This run uses the IHP SG13G2 PDK with a modified .lib file. The gates' delay, capacitance and power values were changed, so the results differ from those of the original IHP SG13G2. The other PDK files (.lef, .gds, wire RC) are unchanged.

### src/rtl/epl_bus_pkg.sv
// epl_bus_pkg: shared constants and FSM state type for the EPL serial-to-parallel bridge
package epl_bus_pkg;
  localparam int WIDTH_DEF = 32;
  localparam int SYNC_STAGES = 2;
  typedef enum logic {IDLE = 1'b0, SHIFT = 1'b1} state_t;
endpackage

### src/rtl/epl_sync_edge.sv
// epl_sync_edge: one-bit input synchronizer with rise/fall detect against a registered copy
module epl_sync_edge
  import epl_bus_pkg::*;
(
  input  logic clk,
  input  logic reset,
  input  logic i_d,
  output logic o_q,
  output logic o_rise,
  output logic o_fall
);
  logic [SYNC_STAGES-1:0] r_sync;
  logic r_prev;
  // shift the pin through the synchronizer and keep one more copy for edge detection
  always_ff @(posedge clk) begin
    if (!reset) begin
      r_sync <= '0;
      r_prev <= 1'b0;
    end else begin
      r_sync <= {r_sync[SYNC_STAGES-2:0], i_d};
      r_prev <= r_sync[SYNC_STAGES-1];
    end
  end
  assign o_q = r_sync[SYNC_STAGES-1];
  assign o_rise = o_q & ~r_prev;
  assign o_fall = ~o_q & r_prev;
endmodule

### src/rtl/epl_bus_to_io.sv
// epl_bus_to_io: serial EPL slave that writes a parallel output port and reads back a parallel input port
module epl_bus_to_io
  import epl_bus_pkg::*;
#(
  parameter int WIDTH = WIDTH_DEF
) (
  input  logic             clk,
  input  logic             reset,
  input  logic             EPL_SCLK,
  input  logic             EPL_SDI,
  input  logic             EPL_SLE,
  output logic             EPL_SDO,
  output logic             EPL_INT,
  input  logic [WIDTH-1:0] port_i,
  output logic [WIDTH-1:0] port_o,
  output logic             frame_err
);
  localparam int CW = $clog2(2*WIDTH);
  state_t r_state, w_state_n;
  logic w_sclk_rise, w_sclk_fall, w_sle_rise, w_sle_fall, w_sdi;
  logic w_unused_sclk_q, w_unused_sle_q, w_unused_sdi_rise, w_unused_sdi_fall;
  logic w_start, w_end, w_sle_edge;
  logic [WIDTH-1:0] r_tx, r_rx, r_port_o, r_pi1, r_pi2;
  logic [CW-1:0] r_cnt;
  logic r_int, r_err;

  epl_sync_edge u_sclk (.clk(clk), .reset(reset), .i_d(EPL_SCLK), .o_q(w_unused_sclk_q), .o_rise(w_sclk_rise), .o_fall(w_sclk_fall));
  epl_sync_edge u_sle  (.clk(clk), .reset(reset), .i_d(EPL_SLE),  .o_q(w_unused_sle_q),  .o_rise(w_sle_rise),  .o_fall(w_sle_fall));
  epl_sync_edge u_sdi  (.clk(clk), .reset(reset), .i_d(EPL_SDI),  .o_q(w_sdi),           .o_rise(w_unused_sdi_rise), .o_fall(w_unused_sdi_fall));

  assign w_start = (r_state == IDLE) && w_sle_rise;
  assign w_end = (r_state == SHIFT) && w_sle_fall;
  assign w_sle_edge = w_sle_rise | w_sle_fall;

  // frame framing: SLE rise opens a frame, SLE fall closes it
  always_comb begin
    w_state_n = w_start ? SHIFT : w_end ? IDLE : r_state;
  end

  // state register
  always_ff @(posedge clk) begin
    if (!reset) r_state <= IDLE;
    else r_state <= w_state_n;
  end

  // shift datapath; SLE edges take priority over a coincident SCLK edge
  always_ff @(posedge clk) begin
    if (!reset) begin
      r_tx <= '0;
      r_rx <= '0;
      r_cnt <= '0;
      r_port_o <= '0;
      r_err <= 1'b0;
    end else if (w_start) begin
      r_tx <= port_i;
      r_cnt <= '0;
    end else if (w_end) begin
      if (r_cnt == CW'(WIDTH)) r_port_o <= r_rx;
      else r_err <= 1'b1;
    end else if (r_state == SHIFT && !w_sle_edge && w_sclk_rise) begin
      r_rx <= {r_rx[WIDTH-2:0], w_sdi};
      r_cnt <= (r_cnt == CW'(2*WIDTH-1)) ? r_cnt : r_cnt + 1'b1;
    end else if (r_state == SHIFT && !w_sle_edge && w_sclk_fall) begin
      r_tx <= {r_tx[WIDTH-2:0], 1'b0};
    end
  end

  // input change interrupt; tracking port_i through reset avoids a spurious event on release
  always_ff @(posedge clk) begin
    if (!reset) begin
      r_pi1 <= port_i;
      r_pi2 <= port_i;
      r_int <= 1'b0;
    end else begin
      r_pi1 <= port_i;
      r_pi2 <= r_pi1;
      r_int <= (r_pi1 != r_pi2) | (r_int & ~w_start);
    end
  end

  assign EPL_SDO = r_tx[WIDTH-1];
  assign EPL_INT = r_int;
  assign port_o = r_port_o;
  assign frame_err = r_err;
endmodule
### config.mk
export PLATFORM = ihp-sg13g2
export DESIGN_NAME = epl_bus_to_io
export DESIGN_NICKNAME = d
export VERILOG_FILES = /design/src/rtl/epl_bus_pkg.sv /design/src/rtl/epl_sync_edge.sv /design/src/rtl/epl_bus_to_io.sv
export SDC_FILE = /design/constraint.sdc
export NUM_CORES = 1
export LEC_CHECK = 0
export BUFFER_PORTS_ARGS = -buffer_cell sg13g2_buf_2
export CAP_MARGIN = 20
export CORE_UTILIZATION = 33
export CTS_CLUSTER_SIZE = 7
export DETAILED_ROUTE_END_ITERATION = 12
export LIB_FILES = /design/modified/sg13g2_stdcell_typ_1p20V_25C.lib
export PLACE_DENSITY = 0.59
export REMOVE_ABC_BUFFERS = 1
export SLEW_MARGIN = 20
export SYNTH_ARGS = -nofsm -noshare
export SYNTH_HDL_FRONTEND = slang
export SYNTH_SLANG_ARGS = --single-unit
### constraint.sdc
create_clock -name clk -period 1.57 [get_ports clk]
set_input_delay 0.0785 -clock clk [delete_from_list [all_inputs] [get_ports clk]]
set_output_delay 0.0785 -clock clk [all_outputs]
set_load 0.005 [all_outputs]
### ihp-sg13g2_excerpts/config.mk
# Excerpt of ihp-sg13g2/config.mk
# A value set with ?= is a default, which the design's own settings replace.
export DONT_USE_CELLS += \
sg13g2_lgcp_1 \
sg13g2_sighold \
sg13g2_slgcp_1 \
sg13g2_dfrbp_2
export IO_PLACER_V ?= Metal2
export IO_PLACER_H ?= Metal3
export MIN_ROUTING_LAYER    ?= Metal2
export MAX_ROUTING_LAYER    ?= Metal5
### ihp-sg13g2_excerpts/tech.lef
# Excerpt of ihp-sg13g2/lef/sg13g2_tech.lef
LAYER Metal1
  TYPE ROUTING ;
  DIRECTION HORIZONTAL ;
  PITCH 0.42 ;
  WIDTH 0.16 ;
END Metal1
LAYER Metal2
  TYPE ROUTING ;
  DIRECTION VERTICAL ;
  PITCH 0.48 ;
  WIDTH 0.20 ;
END Metal2
LAYER Metal3
  TYPE ROUTING ;
  DIRECTION HORIZONTAL ;
  PITCH 0.42 ;
  WIDTH 0.20 ;
END Metal3
LAYER Metal4
  TYPE ROUTING ;
  DIRECTION VERTICAL ;
  PITCH 0.48 ;
  WIDTH 0.20 ;
END Metal4
LAYER Metal5
  TYPE ROUTING ;
  DIRECTION HORIZONTAL ;
  PITCH 0.42 ;
  WIDTH 0.20 ;
END Metal5
# Excerpt of ihp-sg13g2/lef/sg13g2_stdcell.lef
SITE CoreSite
  CLASS CORE ;
  SIZE 0.48 BY 3.78 ;
END CoreSite
### ihp-sg13g2_excerpts/setRC.tcl
# Excerpt of ihp-sg13g2/setRC.tcl
# kohm/um and pF/um, for estimates until the routed wires are extracted.
set_layer_rc -layer Metal2 -resistance 2.53519E-03 -capacitance 1.69121E-04
set_layer_rc -layer Metal3 -resistance 1.54329E-03 -capacitance 1.82832E-04
set_layer_rc -layer Metal4 -resistance 6.31424E-04 -capacitance 1.66454E-04
set_layer_rc -layer Metal5 -resistance 6.84051E-04 -capacitance 8.57431E-05
set_wire_rc -signal -resistance 2.07259E-03 -capacitance 1.73072E-04
set_wire_rc -clock -resistance 2.48603E-03 -capacitance 1.44812E-04
### ihp-sg13g2_excerpts/modified/cells.lib
/* modified .lib: these are not the original PDK's values */
/* Excerpt of the modified library that the flow read. Cells: for some kinds of gate, the type with
   the most instances after synthesis (run 1). It also covers part of the worst setup path after
   layout (run 1). Delay tables are given for some arcs of that path, cut to the rows and columns
   near its slews and loads. The other tables are samples, cut to their first index points.
   Everything else is left out. */
/* /design/modified/sg13g2_stdcell_typ_1p20V_25C.lib (modified) */
library (sg13g2_stdcell_typ_1p20V_25C) {
  delay_model : table_lookup;
  capacitive_load_unit (1,pf);
  leakage_power_unit : "1pW";
  time_unit : "1ns";
  voltage_unit : "1V";
  nom_voltage : 1.2;
  power_lut_template (POWER_7x7ds1) {
    variable_1 : input_transition_time;
    variable_2 : total_output_net_capacitance;
  }
  lu_table_template (TIMING_DELAY_7x7ds1) {
    variable_1 : input_net_transition;
    variable_2 : total_output_net_capacitance;
  }
  power_lut_template (passive_POWER_7x1ds1) {
    variable_1 : input_transition_time;
  }
  cell (sg13g2_a21oi_1) {
    area : 9.072;
    cell_leakage_power : 96.1607;
    pin (Y) {
      direction : "output";
      function : "!((A1*A2)+B1)";
    }
    pin (A1) {
      direction : "input";
      capacitance : 0.00265225;
    }
    pin (A2) {
      direction : "input";
      capacitance : 0.00268355;
    }
    pin (B1) {
      direction : "input";
      capacitance : 0.0025329;
    }
  }
  cell (sg13g2_a21oi_2) {
    area : 14.5152;
    pin (Y) {
      direction : "output";
      function : "!((A1*A2)+B1)";
      timing () {
        related_pin : "A1";
        timing_sense : negative_unate;
        timing_type : combinational;
        cell_fall (TIMING_DELAY_7x7ds1) {
          index_1 ("0.0186, 0.0966");
          index_2 ("0.001, 0.0468");
          values ( \
            "0.0505323, 0.187081", \
            "0.0892135, 0.245924" \
          );
        }
      }
    }
    pin (A1) {
      direction : "input";
      capacitance : 0.00511548;
    }
    pin (A2) {
      direction : "input";
      capacitance : 0.00535065;
    }
    pin (B1) {
      direction : "input";
      capacitance : 0.0049633;
    }
  }
  cell (sg13g2_and2_1) {
    area : 9.072;
    cell_leakage_power : 68.805;
    pin (X) {
      direction : "output";
      function : "(A*B)";
      timing () {
        related_pin : "A";
        timing_sense : positive_unate;
        timing_type : combinational;
        cell_rise (TIMING_DELAY_7x7ds1) {
          index_1 ("0.0186, 0.0966, 0.174");
          index_2 ("0.001, 0.0234");
          values ( \
            "0.121324, 0.2472", \
            "0.180232, 0.307888", \
            "0.218888, 0.348057" \
          );
        }
      }
    }
    pin (A) {
      direction : "input";
      capacitance : 0.00231373;
    }
    pin (B) {
      direction : "input";
      capacitance : 0.00230787;
    }
  }
  cell (sg13g2_buf_1) {
    area : 7.2576;
    cell_leakage_power : 58.468;
    pin (X) {
      direction : "output";
      function : "A";
    }
    pin (A) {
      direction : "input";
      capacitance : 0.00181071;
    }
  }
  cell (sg13g2_buf_8) {
    area : 23.5872;
    pin (X) {
      direction : "output";
      function : "A";
      timing () {
        related_pin : "A";
        timing_sense : positive_unate;
        timing_type : combinational;
        cell_rise (TIMING_DELAY_7x7ds1) {
          index_1 ("0.0186, 0.0966");
          index_2 ("0.001, 0.1872, 0.312");
          values ( \
            "0.0709554, 0.163463, 0.219174", \
            "0.118972, 0.212973, 0.268495" \
          );
        }
      }
    }
    pin (A) {
      direction : "input";
      capacitance : 0.00685262;
    }
  }
  cell (sg13g2_dfrbpq_1) {
    area : 48.9888;
    cell_leakage_power : 479.885;
    pin (Q) {
      direction : "output";
      function : "IQ";
    }
    pin (CLK) {
      direction : "input";
      capacitance : 0.00224344;
      internal_power () {
        rise_power (passive_POWER_7x1ds1) {
          index_1 ("0.0186, 0.0966");
          values ( \
            "0.0149132, 0.0143917" \
          );
        }
      }
    }
    pin (D) {
      direction : "input";
      capacitance : 0.00114989;
    }
    pin (RESET_B) {
      direction : "input";
      capacitance : 0.00412019;
    }
    ff (IQ,IQN) {
      clear : "RESET_B'";
      clocked_on : "CLK";
      next_state : "D";
    }
  }
  cell (sg13g2_dfrbpq_2) {
    area : 50.8032;
    pin (Q) {
      direction : "output";
      function : "IQ";
      timing () {
        related_pin : "CLK";
        timing_sense : non_unate;
        timing_type : rising_edge;
        cell_fall (TIMING_DELAY_7x7ds1) {
          index_1 ("0.0186, 0.0966");
          index_2 ("0.001, 0.0468, 0.078");
          values ( \
            "0.325252, 0.44688, 0.515245", \
            "0.398527, 0.520014, 0.588453" \
          );
        }
      }
    }
    pin (CLK) {
      direction : "input";
      capacitance : 0.00225104;
    }
    pin (D) {
      direction : "input";
      capacitance : 0.00115286;
    }
    pin (RESET_B) {
      direction : "input";
      capacitance : 0.00415588;
    }
    ff (IQ,IQN) {
      clear : "RESET_B'";
      clocked_on : "CLK";
      next_state : "D";
    }
  }
  cell (sg13g2_inv_1) {
    area : 5.4432;
    cell_leakage_power : 66.7834;
    pin (Y) {
      direction : "output";
      function : "!(A)";
      timing () {
        related_pin : "A";
        timing_sense : negative_unate;
        timing_type : combinational;
        cell_rise (TIMING_DELAY_7x7ds1) {
          index_1 ("0.0186, 0.0966, 0.174");
          index_2 ("0.001, 0.0234, 0.039");
          values ( \
            "0.0238551, 0.0984804, 0.148639", \
            "0.0462067, 0.14776, 0.199917", \
            "0.0573728, 0.186795, 0.245035" \
          );
        }
      }
    }
    pin (A) {
      direction : "input";
      capacitance : 0.00226529;
    }
  }
  cell (sg13g2_mux2_1) {
    area : 18.144;
    cell_leakage_power : 246.339;
    pin (X) {
      direction : "output";
      function : "(!S*A0)+(S*A1)";
      timing () {
        related_pin : "A0";
        timing_sense : positive_unate;
        timing_type : combinational;
        cell_rise (TIMING_DELAY_7x7ds1) {
          index_1 ("0.0186, 0.0966, 0.174");
          index_2 ("0.001, 0.0234");
          values ( \
            "0.129863, 0.245946", \
            "0.188239, 0.304869", \
            "0.227963, 0.346061" \
          );
        }
      }
      internal_power () {
        related_pin : "S";
        rise_power (POWER_7x7ds1) {
          index_1 ("0.0186, 0.0966, 0.174");
          index_2 ("0.001, 0.0234");
          values ( \
            "0.0111644, 0.0116326", \
            "0.0110521, 0.0114965", \
            "0.0110137, 0.011371" \
          );
        }
      }
    }
    pin (A0) {
      direction : "input";
      capacitance : 0.00283616;
    }
    pin (A1) {
      direction : "input";
      capacitance : 0.0029423;
    }
    pin (S) {
      direction : "input";
      capacitance : 0.00515132;
    }
  }
  cell (sg13g2_nand2_1) {
    area : 7.2576;
    cell_leakage_power : 55.247;
    pin (Y) {
      direction : "output";
      function : "!(A*B)";
      internal_power () {
        related_pin : "B";
        rise_power (POWER_7x7ds1) {
          index_1 ("0.0186, 0.0966, 0.174");
          index_2 ("0.001, 0.0234");
          values ( \
            "0.00197569, 0.00212513", \
            "0.00182118, 0.00198725", \
            "0.00193902, 0.00192479" \
          );
        }
      }
    }
    pin (A) {
      direction : "input";
      capacitance : 0.00242418;
    }
    pin (B) {
      direction : "input";
      capacitance : 0.00250162;
    }
  }
  cell (sg13g2_nand2b_1) {
    area : 9.072;
    pin (Y) {
      direction : "output";
      function : "!(!A_N*B)";
      timing () {
        related_pin : "A_N";
        timing_sense : positive_unate;
        timing_type : combinational;
        cell_rise (TIMING_DELAY_7x7ds1) {
          index_1 ("0.0186, 0.0966, 0.174");
          index_2 ("0.001, 0.0234, 0.039");
          values ( \
            "0.0880319, 0.198681, 0.272232", \
            "0.144395, 0.25601, 0.329876", \
            "0.179943, 0.292578, 0.366328" \
          );
        }
      }
    }
    pin (A_N) {
      direction : "input";
      capacitance : 0.00188343;
    }
    pin (B) {
      direction : "input";
      capacitance : 0.00254131;
    }
  }
  cell (sg13g2_nor2_1) {
    area : 7.2576;
    cell_leakage_power : 83.7527;
    pin (Y) {
      direction : "output";
      function : "!(A+B)";
    }
    pin (A) {
      direction : "input";
      capacitance : 0.00288865;
    }
    pin (B) {
      direction : "input";
      capacitance : 0.00277311;
    }
  }
  cell (sg13g2_nor2_2) {
    area : 10.8864;
    pin (Y) {
      direction : "output";
      function : "!(A+B)";
      timing () {
        related_pin : "B";
        timing_sense : negative_unate;
        timing_type : combinational;
        cell_rise (TIMING_DELAY_7x7ds1) {
          index_1 ("0.0186, 0.0966");
          index_2 ("0.001, 0.0234, 0.039");
          values ( \
            "0.0316821, 0.101304, 0.147874", \
            "0.0526166, 0.135907, 0.183524" \
          );
        }
      }
    }
    pin (A) {
      direction : "input";
      capacitance : 0.00551315;
    }
    pin (B) {
      direction : "input";
      capacitance : 0.0053241;
    }
  }
  cell (sg13g2_o21ai_1) {
    area : 9.072;
    cell_leakage_power : 105.111;
    pin (Y) {
      direction : "output";
      function : "!((A1+A2)*B1)";
      timing () {
        related_pin : "A1";
        timing_sense : negative_unate;
        timing_type : combinational;
        cell_rise (TIMING_DELAY_7x7ds1) {
          index_1 ("0.0186, 0.0966");
          index_2 ("0.001, 0.0234, 0.039");
          values ( \
            "0.0935781, 0.313078, 0.463378", \
            "0.133488, 0.358445, 0.509141" \
          );
        }
      }
    }
    pin (A1) {
      direction : "input";
      capacitance : 0.00397843;
    }
    pin (A2) {
      direction : "input";
      capacitance : 0.00394191;
    }
    pin (B1) {
      direction : "input";
      capacitance : 0.00378736;
    }
  }
  cell (sg13g2_tiehi) {
    area : 7.2576;
    cell_leakage_power : 47.6142;
    pin (L_HI) {
      direction : "output";
      function : "1";
    }
  }
  cell (sg13g2_xor2_1) {
    area : 14.5152;
    cell_leakage_power : 120.131;
    pin (X) {
      direction : "output";
      function : "(A^B)";
      timing () {
        related_pin : "A";
        timing_sense : non_unate;
        timing_type : combinational;
        cell_rise (TIMING_DELAY_7x7ds1) {
          index_1 ("0.0186, 0.0966, 0.174");
          index_2 ("0.001, 0.0234");
          values ( \
            "0.0710587, 0.230707", \
            "0.105681, 0.270758", \
            "0.126868, 0.304472" \
          );
        }
      }
    }
    pin (A) {
      direction : "input";
      capacitance : 0.00597508;
    }
    pin (B) {
      direction : "input";
      capacitance : 0.00534103;
    }
  }
}
Results with the modified .lib:
======== Yosys cells after proc, flatten, opt, wreduce, memory -nomap -nowiden ========
Cells that the tools add are included.
storage, ports and cells
  register bits ........................... 177
  input port bits ......................... 37
  output and inout bits ................... 35
cells by class
  add/subtract/negate cells ............... 1
  eq/ne operators ......................... 5
  muxes and demuxes ....................... 7
  bitwise logic cells ..................... 17
  reduce and logical (&&, ||, !) cells .... 14
operator list
  kind                                                           count
  32-bit 2-to-1 mux                                              5
  32-bit != test                                                 1
  3-bit AND reduction                                            5
  6-bit == test, second input constant                           2
  1-bit NOT                                                      10
  6-bit by 1-bit adder with 6-bit output, second input constant  1
  1-bit bitwise AND                                              5
  1-bit logical AND                                              5
  2-bit != test, second input constant                           2
  2-bit nonzero test                                             2
  1-bit 2-to-1 mux                                               2
  1-bit OR                                                       2
  2-bit OR reduction                                             1
  1-bit zero test                                                1

======== Longest topological paths before layout ========
Gate-level depths: netlist (run 1).
  depth after elaboration ................. 10
  depth in mapped cells ................... 8
  gate-level depth less buffers ........... 5

======== Cells and area by module ========
Synthesis (run 1) repeated with hierarchy kept, for this count alone.
unflattened totals
  cells, all modules ...................... 644
  area, all modules ....................... 13,903.7 µm²
modules (own cells, without submodules)
  module         times used  cells an instance  area each (µm²)  seq. area each (µm²)
  epl_bus_to_io  1           617                13,305.0         8,279.1
  epl_sync_edge  3           9                  199.6            147.0

======== Least setup slack after synthesis (run 1) ========
No wires, ideal clock.
  path type ............................... reg-to-reg
  from .................................... register u_sle.r_prev
  to ...................................... register r_tx[21]
  library setup time ...................... 0.245 ns
  arrival ................................. 1.437 ns
  required time ........................... 1.325 ns
  setup slack ............................. -0.112 ns
  cell stages (with the launch flop) ...... 9
  path through ............................ dfrbpq_1 > nand2b_1 > buf_8 > nand4_1 > buf_4 > buf_16 > mux2_1 > o21ai_1 > nor2_1
between the ends
  word-level cells in the longest chain between the ends .. 8
  elaborated cells on any way between the ends .. 15
  those cells by class .................... eq/ne: 2; mux: 1; bitwise: 4; reduce/logical: 8
RTL lines
  item                                                                  RTL line                                  text
  start, declared                                                       epl_sync_edge.sv:13                       logic r_prev;
  start signal, assigned                                                epl_sync_edge.sv:21                       r_prev <= r_sync[SYNC_STAGES-1];
  1-bit NOT                                                             epl_sync_edge.sv:25                       assign o_rise = o_q & ~r_prev;
  1-bit bitwise AND                                                     epl_sync_edge.sv:25
  1-bit OR                                                              epl_bus_to_io.sv:33                       assign w_sle_edge = w_sle_rise | w_sle_fall;
  1-bit zero test                                                       epl_bus_to_io.sv:60, epl_bus_to_io.sv:63
  1-bit logical AND                                                     epl_bus_to_io.sv:60, epl_bus_to_io.sv:63
  1-bit logical AND, on equally long branches                           epl_bus_to_io.sv:60, epl_bus_to_io.sv:63
  2-bit != test (no line) / 2-bit nonzero test (equally long branches)  n/a
  3-bit AND reduction (no line)                                         n/a
  end signal, assigned                                                  epl_bus_to_io.sv:55                       r_tx <= port_i;
  end signal, assigned                                                  epl_bus_to_io.sv:64                       r_tx <= {r_tx[WIDTH-2:0], 1'b0};
  end, declared                                                         epl_bus_to_io.sv:23                       logic [WIDTH-1:0] r_tx, r_rx, r_port_o, r_pi1, r_pi2;
Parallel ways exist; a longest one is shown, timed or not.
A chain may end at the register's enable or synchronous reset.

======== Final worst setup path (run 1) ========
  from .................................... register u_sle.r_sync[1]
  to ...................................... register r_port_o[18] (netlist: port_o[18])
between the ends
  word-level cells in the longest chain between the ends .. 4
  elaborated cells on any way between the ends .. 7
  those cells by class .................... bitwise: 4; reduce/logical: 3
RTL lines
  item                                                           RTL line                                  text
  start, declared                                                epl_sync_edge.sv:12                       logic [SYNC_STAGES-1:0] r_sync;
  start signal, assigned                                         epl_sync_edge.sv:20                       r_sync <= {r_sync[SYNC_STAGES-2:0], i_d};
  1-bit NOT / 1-bit bitwise AND (equally long branches)          epl_sync_edge.sv:26, epl_sync_edge.sv:25
  1-bit bitwise AND / 1-bit logical AND (equally long branches)  epl_sync_edge.sv:26, epl_bus_to_io.sv:31
  1-bit logical AND / 1-bit NOT (equally long branches)          n/a
  3-bit AND reduction (no line) *                                n/a
  end signal, assigned                                           epl_bus_to_io.sv:58                       if (r_cnt == CW'(WIDTH)) r_port_o <= r_rx;
  end, declared                                                  epl_bus_to_io.sv:23
Mark *: on every way between the ends. The rest lies on a longest branch, timed or not.

======== Cells and area after synthesis (run 1), for the excerpt's cell types ========
instances and area
  cell              count  area of all instances (µm²)
  dfrbpq_1          177    8,671.0
  nand2_1           97     704.0
  a21oi_1           71     644.1
  mux2_1            63     1,143.1
  nand2b_1          63     571.5
  nor2_1            40     290.3
  o21ai_1           31     281.2
  buf_1             26     188.7
  xor2_1            19     275.8
  and2_1            9      81.6
  inv_1             4      21.8
  buf_8             2      47.2
  tiehi             1      7.3
  other types (12)  65     843.7
  total             668    13,771.3

======== Slew, load and delay along the final worst setup path (run 1) ========
Loads are pin plus wire capacitance. Wire resistance can move a delay away from a plain table lookup.
start of the path
  path type ............................... reg-to-reg
  launch clock arrival .................... 0.4484 ns
arcs
  cell      arc       edge in and out  wire delay to the input (ns)  slew at the input (ns)  load (pF)  cell delay (ns)
  dfrbpq_2  CLK -> Q  rise -> fall     0.0000                        0.0326                  0.0078     0.3566
  nand2b_2  A_N -> Y  fall -> fall     0.0000                        0.0513                  0.0133     0.2165
  buf_2     A -> X    fall -> fall     0.0001                        0.0913                  0.0078     0.1323
  buf_1     A -> X    fall -> fall     0.0000                        0.0346                  0.0113     0.1078
  nor2_2    B -> Y    fall -> rise     0.0002                        0.0557                  0.0119     0.0788
  nor2b_2   B_N -> Y  rise -> rise     0.0002                        0.0712                  0.0106     0.1354
  buf_8     A -> X    rise -> rise     0.0001                        0.0898                  0.0896     0.1581
  buf_16    A -> X    rise -> rise     0.0014                        0.0738                  0.0432     0.1153
  buf_1     A -> X    rise -> rise     0.0013                        0.0339                  0.0059     0.0897
  nand2b_1  A_N -> Y  rise -> rise     0.0000                        0.0427                  0.0073     0.1364
  a21oi_2   A1 -> Y   rise -> fall     0.0001                        0.0858                  0.0035     0.0924
end of the path
  arrival ................................. 2.0713 ns
  required time ........................... 1.7496 ns
  setup slack ............................. -0.3217 ns

Results with the modified .lib:
==> results of run 1 <==
[layer usage]
metal,up-vias,part of all wire [%],track usage (%)
Metal5,-,0,0
Metal4,0,0.71,0
Metal3,32,43,8.90
Metal2,2283,56,13.8
Metal1,3046,-,-
[worst paths after layout]
path / startpoint / end / slack, ns / cells after the start
worst max-delay path: u_sle.r_sync[1] / port_o[18] / -0.32 / 10
worst min-delay path: reset / r_tx[30] / 0.10 / 3
worst max register to register: u_sle.r_sync[1] / port_o[18] / -0.32 / 10
worst min register to register: u_sle.r_sync[0] / u_sle.r_sync[1] / 0.52 / 1
[cells by family after synthesis]
| logic type | after synthesis |
|---|---|
| AOI/OAI and AO/OA | 103 |
| DFF | 177 |
| xor gates and xnor gates | 35 |
| other | 1 |
| and+or+nand+nor | 240 |
| muxes | 63 |
| buffers and inverters | 49 |
[sequential cells by signal (all words and copies together) (netlist names)]
| name | count |
|---|---|
| EPL_INT | 1 |
| frame_err | 1 |
| port_o | 32 |
| r_cnt | 6 |
| r_pi1 | 32 |
| r_pi2 | 32 |
| r_rx | 32 |
| r_state | 1 |
| r_tx | 32 |
| u_sclk.r_prev | 1 |
| u_sclk.r_sync | 2 |
| u_sdi.r_sync | 2 |
| u_sle.r_prev | 1 |
| u_sle.r_sync | 2 |
[layout by cell type, fill, tap and decap left out, drive strengths merged, types with 9 or more instances in the layout]
cell / synthesis / layout
and2: 9 / 9
nand2b: 64 / 64
o21ai: 31 / 31
inv: 4 / 19
dfrbpq: 177 / 177
nor2: 40 / 40
xnor2: 16 / 16
tiehi: 1 / 177
buf: 45 / 251
xor2: 19 / 19
nand2: 97 / 97
dlygate4sd3: 0 / 35
a21oi: 71 / 71
mux2: 63 / 63
[through the flow]
step	worst slack, ns	hold WS, ns	instance area (um2)
floorplan	-2.57	0.141	14500
global placement	-0.300	0.247	16100
detailed placement	-0.366	0.246	16100
CTS	-0.280	0.0992	19300
global route	-0.426	0.150	19700
finish	-0.322	0.103	19700
[cell type report]
class	count	area (um2)
clock buffers	49	1500
clock inverters	15	81.6
fillers	2300	21200
inverters	4	21.8
multi-input cells	441	5000
flip-flops and latches	177	8680
tie cells	177	1280
repair buffers	237	3140
[power breakdown]
group	switching (mW)	internal, mW	total (mW)
logic	0.199	0.261	0.460
registers	0.0465	8.39	8.43
clock network	1.25	2.85	4.10
total	1.49	11.5	13.0
[cell usage after synthesis]
master / number
nor3_1: 5
mux2_1: 63
nand2_1: 97
buf_16: 3
o21ai_1: 31
nor2b_1: 5
dfrbpq_1: 177
and4_1: 2
tiehi: 1
buf_4: 3
and2_1: 9
a21oi_1: 71
xnor2_1: 16
nand4_1: 8
nor2_1: 40
buf_1: 26
inv_1: 4
a22oi_1: 1
xor2_1: 19
nand2b_2: 1
nor4_1: 5
buf_8: 2
nand3_1: 5
buf_2: 11
nand2b_1: 63
[tightest hold or removal path, cell delays in order]
cell and delay, ns:
buf_2 0.10, inv_1 0.23, nor2_1 0.08
[repair_timing]
action,4_1_cts,5_1_grt
setup endpoints to repair,103,104
pin swaps,46,38
setup buffers,18,10
resized for setup,132,61
cloned,0,0
endpoints found under the hold margin,70,0
hold buffers,35,0
==> flow_summary.yaml, run 1 <==
status:
  status: "finished, violations left"
  violations: "max-fanout violations, negative setup slack"
synthesis:
  yosys_warnings: 1
  syn-cell-area_um2: 13800
  yosysTopAreaCell: "dfrbpq_1"
  synthCells: 668
  seq_area_frac_synth_pct: 63.0
  synth_compound_area_share_pct: 6.80
  synth_top_area_share_pct: 63.0
  synth_xor_area_share_pct: 3.69
  ys_ff_latch: 177
  synthDistinctLibCells: 25
  synth.area.mux_share_pct: 8.30
  synth_area_leaders: "dfrbpq_1, mux2_1, nand2_1"
  synth.avg_cell_area_um2: 20.6
  synth_comb_area_leader: "simple AND/OR/NAND/NOR gates"
  synthSimpleGateAreaFrac_pct: 14.3
critical_path:
  critPathMostFrequentCell: "buf_1"
  cpPeakStageDelay_ns: 0.36
  crit_fanout: 7
  crit_arrival_ns: 2.07
  cpMaxStageDelayCell: "dfrbpq_2"
  end_kind: "register"
  cp.required_ns: 1.75
  worstSetupPathType: "reg -> reg"
  cp_top_family: "buffers and inverters"
  path_cells: "nand2b_2 -> buf_2 -> buf_1 -> nor2_2 -> nor2b_2 -> buf_8 -> buf_16 -> buf_1 -> nand2b_1 -> a21oi_2"
  worstSetupStartpointType: "register"
  critPathBufInv: 5
floorplan:
  die-width_um: 239
  taps: 0
  coreArea_um2: 40900
  initial_core_util_pct: 33.7
  io_pins: 72
  die-area_um2: 57300
  rows: 53
  die_height_um: 239
sta:
  max_freq_mhz: 529
  tns_ns: -24.07
  fin_skew_ns: 0.00493
  timing.final.crit_period_ns: 1.89
  hold_viol_final: 0
  rsz0062_at_grt: "true"
  tightest_slew_ns: 0.299
  setup_violations: 101
  report.final.slew_viol_count: 0
  drv_fanout: 1
  relSlewSlack_pct: 88.1
  min_period_over_period_pct: 120
  setup_ws_ns: -0.322
detailed_routing:
  wl_metal4_um: 166
  drt-initial-drc-count: 205
  wl_metal3_um: 10100
  antenna_left: 0
  wl_per_cell_um: 21.2
  vias: 5361
  wl_metal2_um: 13100
  vias_per_cell: 4.87
  dr.pass1.iters: 4
  drc: 0
  finalWirelength_um: 23300
finish:
  instances_no_fill: 1100
  n_antenna_cell: 0
  drive_gt1_share_pct: 25.7
  area_growth_pct: 43.2
  layout.nets: 1124
  final_core_util_pct: 48.2
global_route:
  antenna_found_initial: 0
  grtUsageTotal_pct: 5.54
  grt_pass1_vias: 5840
  grt_max_degree: 17
  overflow: 0
  grt_pass1_wl_um: 36900
placement:
  dp_hpwl_um: 16400
  dpl.cell_count: 983
  gp_congestion: 0.473
  io_buffers: 71
power_and_ir_drop:
  power_density_nw_per_um2: 659
  p_leak_nw: 1180
  ir_drop_mv: 7.11
  power_mw: 13.0
cts:
  clk_latency_ns: 0.45
  cts_max_path_buffers: 3
  cts_sinks: 177
  htree_num_levels: 5
  clk_pin_slew_ns: 0.03
  cts_tree: "done"
  cts_buffers: 49
  clockRootBuffer: "buf_8"
flow_run:
  maxCapViolations: 0
min_path:
  worstHoldPathType: "in -> reg"
Power figures use the tool's default switching activity.
==> run 2: changes to the inputs <==
--- a/config.mk
+++ b/config.mk
@@ -5,13 +5,14 @@
 export SDC_FILE = /design/constraint.sdc
 export NUM_CORES = 1
 export LEC_CHECK = 0
+export ABC_AREA = 1
 export BUFFER_PORTS_ARGS = -buffer_cell sg13g2_buf_2
 export CAP_MARGIN = 20
-export CORE_UTILIZATION = 33
+export CORE_UTILIZATION = 40
 export CTS_CLUSTER_SIZE = 7
 export DETAILED_ROUTE_END_ITERATION = 12
 export LIB_FILES = /design/modified/sg13g2_stdcell_typ_1p20V_25C.lib
-export PLACE_DENSITY = 0.59
+export PLACE_DENSITY = 0.67
 export REMOVE_ABC_BUFFERS = 1
 export SLEW_MARGIN = 20
 export SYNTH_ARGS = -nofsm -noshare
Results with the modified .lib:
==> flow_summary.yaml, run 2 <==
floorplan:
  rows: 50
  die_height_um: 228
  die-width_um: 228
  coreArea_um2: 36300
  io_pins: 72
  taps: 0
  initial_core_util_pct: 40.9
  die-area_um2: 51800
detailed_routing:
  wl_per_cell_um: 21.1
  vias: 5662
  antenna_left: 0
  drt-initial-drc-count: 285
  drc: 0
  vias_per_cell: 4.81
  dr.pass1.iters: 4
  finalWirelength_um: 24900
placement:
  dpl.cell_count: 1050
  io_buffers: 71
  placed_area_um2: 16600
  pre_cts_slack_ns: -0.142
  gp_congestion: 0.483
  dp_hpwl_um: 17600
sta:
  drv_fanout: 1
  relSlewSlack_pct: 88.5
  tightest_slew_ns: 0.288
  tns_ns: -0.245
  timing.final.crit_period_ns: 1.61
  setup_violations: 17
  max_freq_mhz: 621
  hold_viol_final: 0
  rsz0062_at_grt: "true"
  holdWs_ns: 0.0287
  fin_skew_ns: 0.00660
  setup_ws_ns: -0.0405
  min_period_over_period_pct: 103
  report.final.slew_viol_count: 0
finish:
  finalInstanceArea_um2: 20300
  drive_gt1_share_pct: 31.4
  final_cell_mix: "tiehi, dfrbpq_1, nor2_1"
  n_antenna_cell: 0
  final_core_util_pct: 55.9
  area_growth_pct: 36.9
  layout.nets: 1202
  mostFrequentLayoutCell: "tiehi"
  instances_no_fill: 1178
critical_path:
  crit_path_end: "r_cnt[1]"
  timing.rr.end: "r_cnt[1]"
  r2r_setup_slack_ns: -0.04
  end_kind: "register"
  crit_arrival_ns: 1.80
  cp.required_ns: 1.76
  worstSetupPathType: "reg -> reg"
  worstReg2RegStart: "r_state"
  worstSetupStartpointType: "register"
  critPathLaunch: "r_state"
  crit_fanout: 6
  r2r_cells: 8
cts:
  cts_max_path_buffers: 3
  cts_buffers: 49
  cts_tree: "done"
  clk_latency_ns: 0.45
  clk_pin_slew_ns: 0.03
  cts_sinks: 177
  htree_num_levels: 5
  clockRootBuffer: "buf_8"
min_path:
  worstHoldPathType: "in -> reg"
synthesis:
  synth_area_leaders: "dfrbpq_1, nor2_1, nor2_2"
  synthDistinctLibCells: 26
  synthTopCellsByCount: "dfrbpq_1, nor2_1, nor2b_1, nor3_1, nor2_2"
  yosys_warnings: 1
  seq_area_frac_synth_pct: 58.5
  ys_ff_latch: 177
  synth_top_area_share_pct: 58.5
  syn-cell-area_um2: 14800
  synthCells: 753
  synth.avg_cell_area_um2: 19.7
  yosysTopAreaCell: "dfrbpq_1"
  synthFlopType: "dfrbpq_1"
  synth_most_common_cell: "dfrbpq_1"
global_route:
  grt_max_degree: 17
  grt_pass1_vias: 6080
  grtUsageTotal_pct: 6.36
  antenna_found_initial: 0
  grt_pass1_wl_um: 38600
  overflow: 0
status:
  violations: "max-fanout violations, negative setup slack"
  status: "finished, violations left"
power_and_ir_drop:
  ir_drop_mv: 14.6
  power_density_nw_per_um2: 648
  p_leak_nw: 938
  power_mw: 13.2
flow_run:
  maxCapViolations: 0
-- run 2: cell families after synthesis --
family                 Yosys count  share of synthesized area, %
other                            1                        0.0489
multiplexers                    26                          3.18
AO/OA/AOI/OAI                   46                          2.85
buffers and inverters           68                          7.02
AND/OR/NAND/NOR                407                          25.7
flip-flops                     177                          58.5
XOR/XNOR                        28                          2.74
-- run 2: critical path: stages, from the launching register on --
cell and delay, ns:
dfrbpq_2 0.38, inv_2 0.05, a21oi_2 0.12, nand3_1 0.21, buf_4 0.19, nor2_2 0.16, buf_1 0.14, nor2_1 0.03
nor3_1 0.08
-- run 2: worst min path at each step --
stage	from	endpoint	cells after the start
floorplan	port_i[0]	r_pi1[0]	0
global placement	port_i[0]	r_pi1[0]	1
detailed placement	port_i[0]	r_pi1[0]	1
CTS	reset	r_pi2[11]	2
global route	reset	r_pi2[11]	2
finish	reset	r_pi2[11]	2
-- run 2: layout make-up --
| type | instances | area (um2) |
|---|---|---|
| inverters | 25 | 205 |
| flip-flops and latches | 177 | 8680 |
| repair buffers | 228 | 3100 |
| tie cells | 177 | 1280 |
| multi-input cells | 507 | 5450 |
| fillers | 1904 | 16000 |
| clock inverters | 15 | 81.6 |
| clock buffers | 49 | 1500 |
-- run 2: repair_timing --
| item | 4_1_cts | 5_1_grt |
|---|---|---|
| endpoints found under the setup margin | 90 | 101 |
| hold buffers | 35 | 0 |
| gates resized for setup | 59 | 121 |
| setup buffers | 12 | 19 |
| pin swaps | 10 | 25 |
| hold endpoints to repair | 78 | 0 |
-- run 2: per-layer routing --
| metal | global-route usage (%) | up-vias | part of all wire, % | routed length (um) |
|---|---|---|---|---|
| Metal1 | - | 3241 | - | - |
| Metal5 | 0 | - | 0 | 0 |
| Metal3 | 9.51 | 33 | 39 | 9630 |
| Metal2 | 16.6 | 2388 | 61 | 15100 |
| Metal4 | 0 | 0 | 0.54 | 135 |
-- run 2: where the power goes --
part | total, mW | internal [mW] | switching [mW]
Combinational | 0.585 | 0.323 | 0.262
Sequential | 8.46 | 8.41 | 0.0524
Clock | 4.11 | 2.85 | 1.26
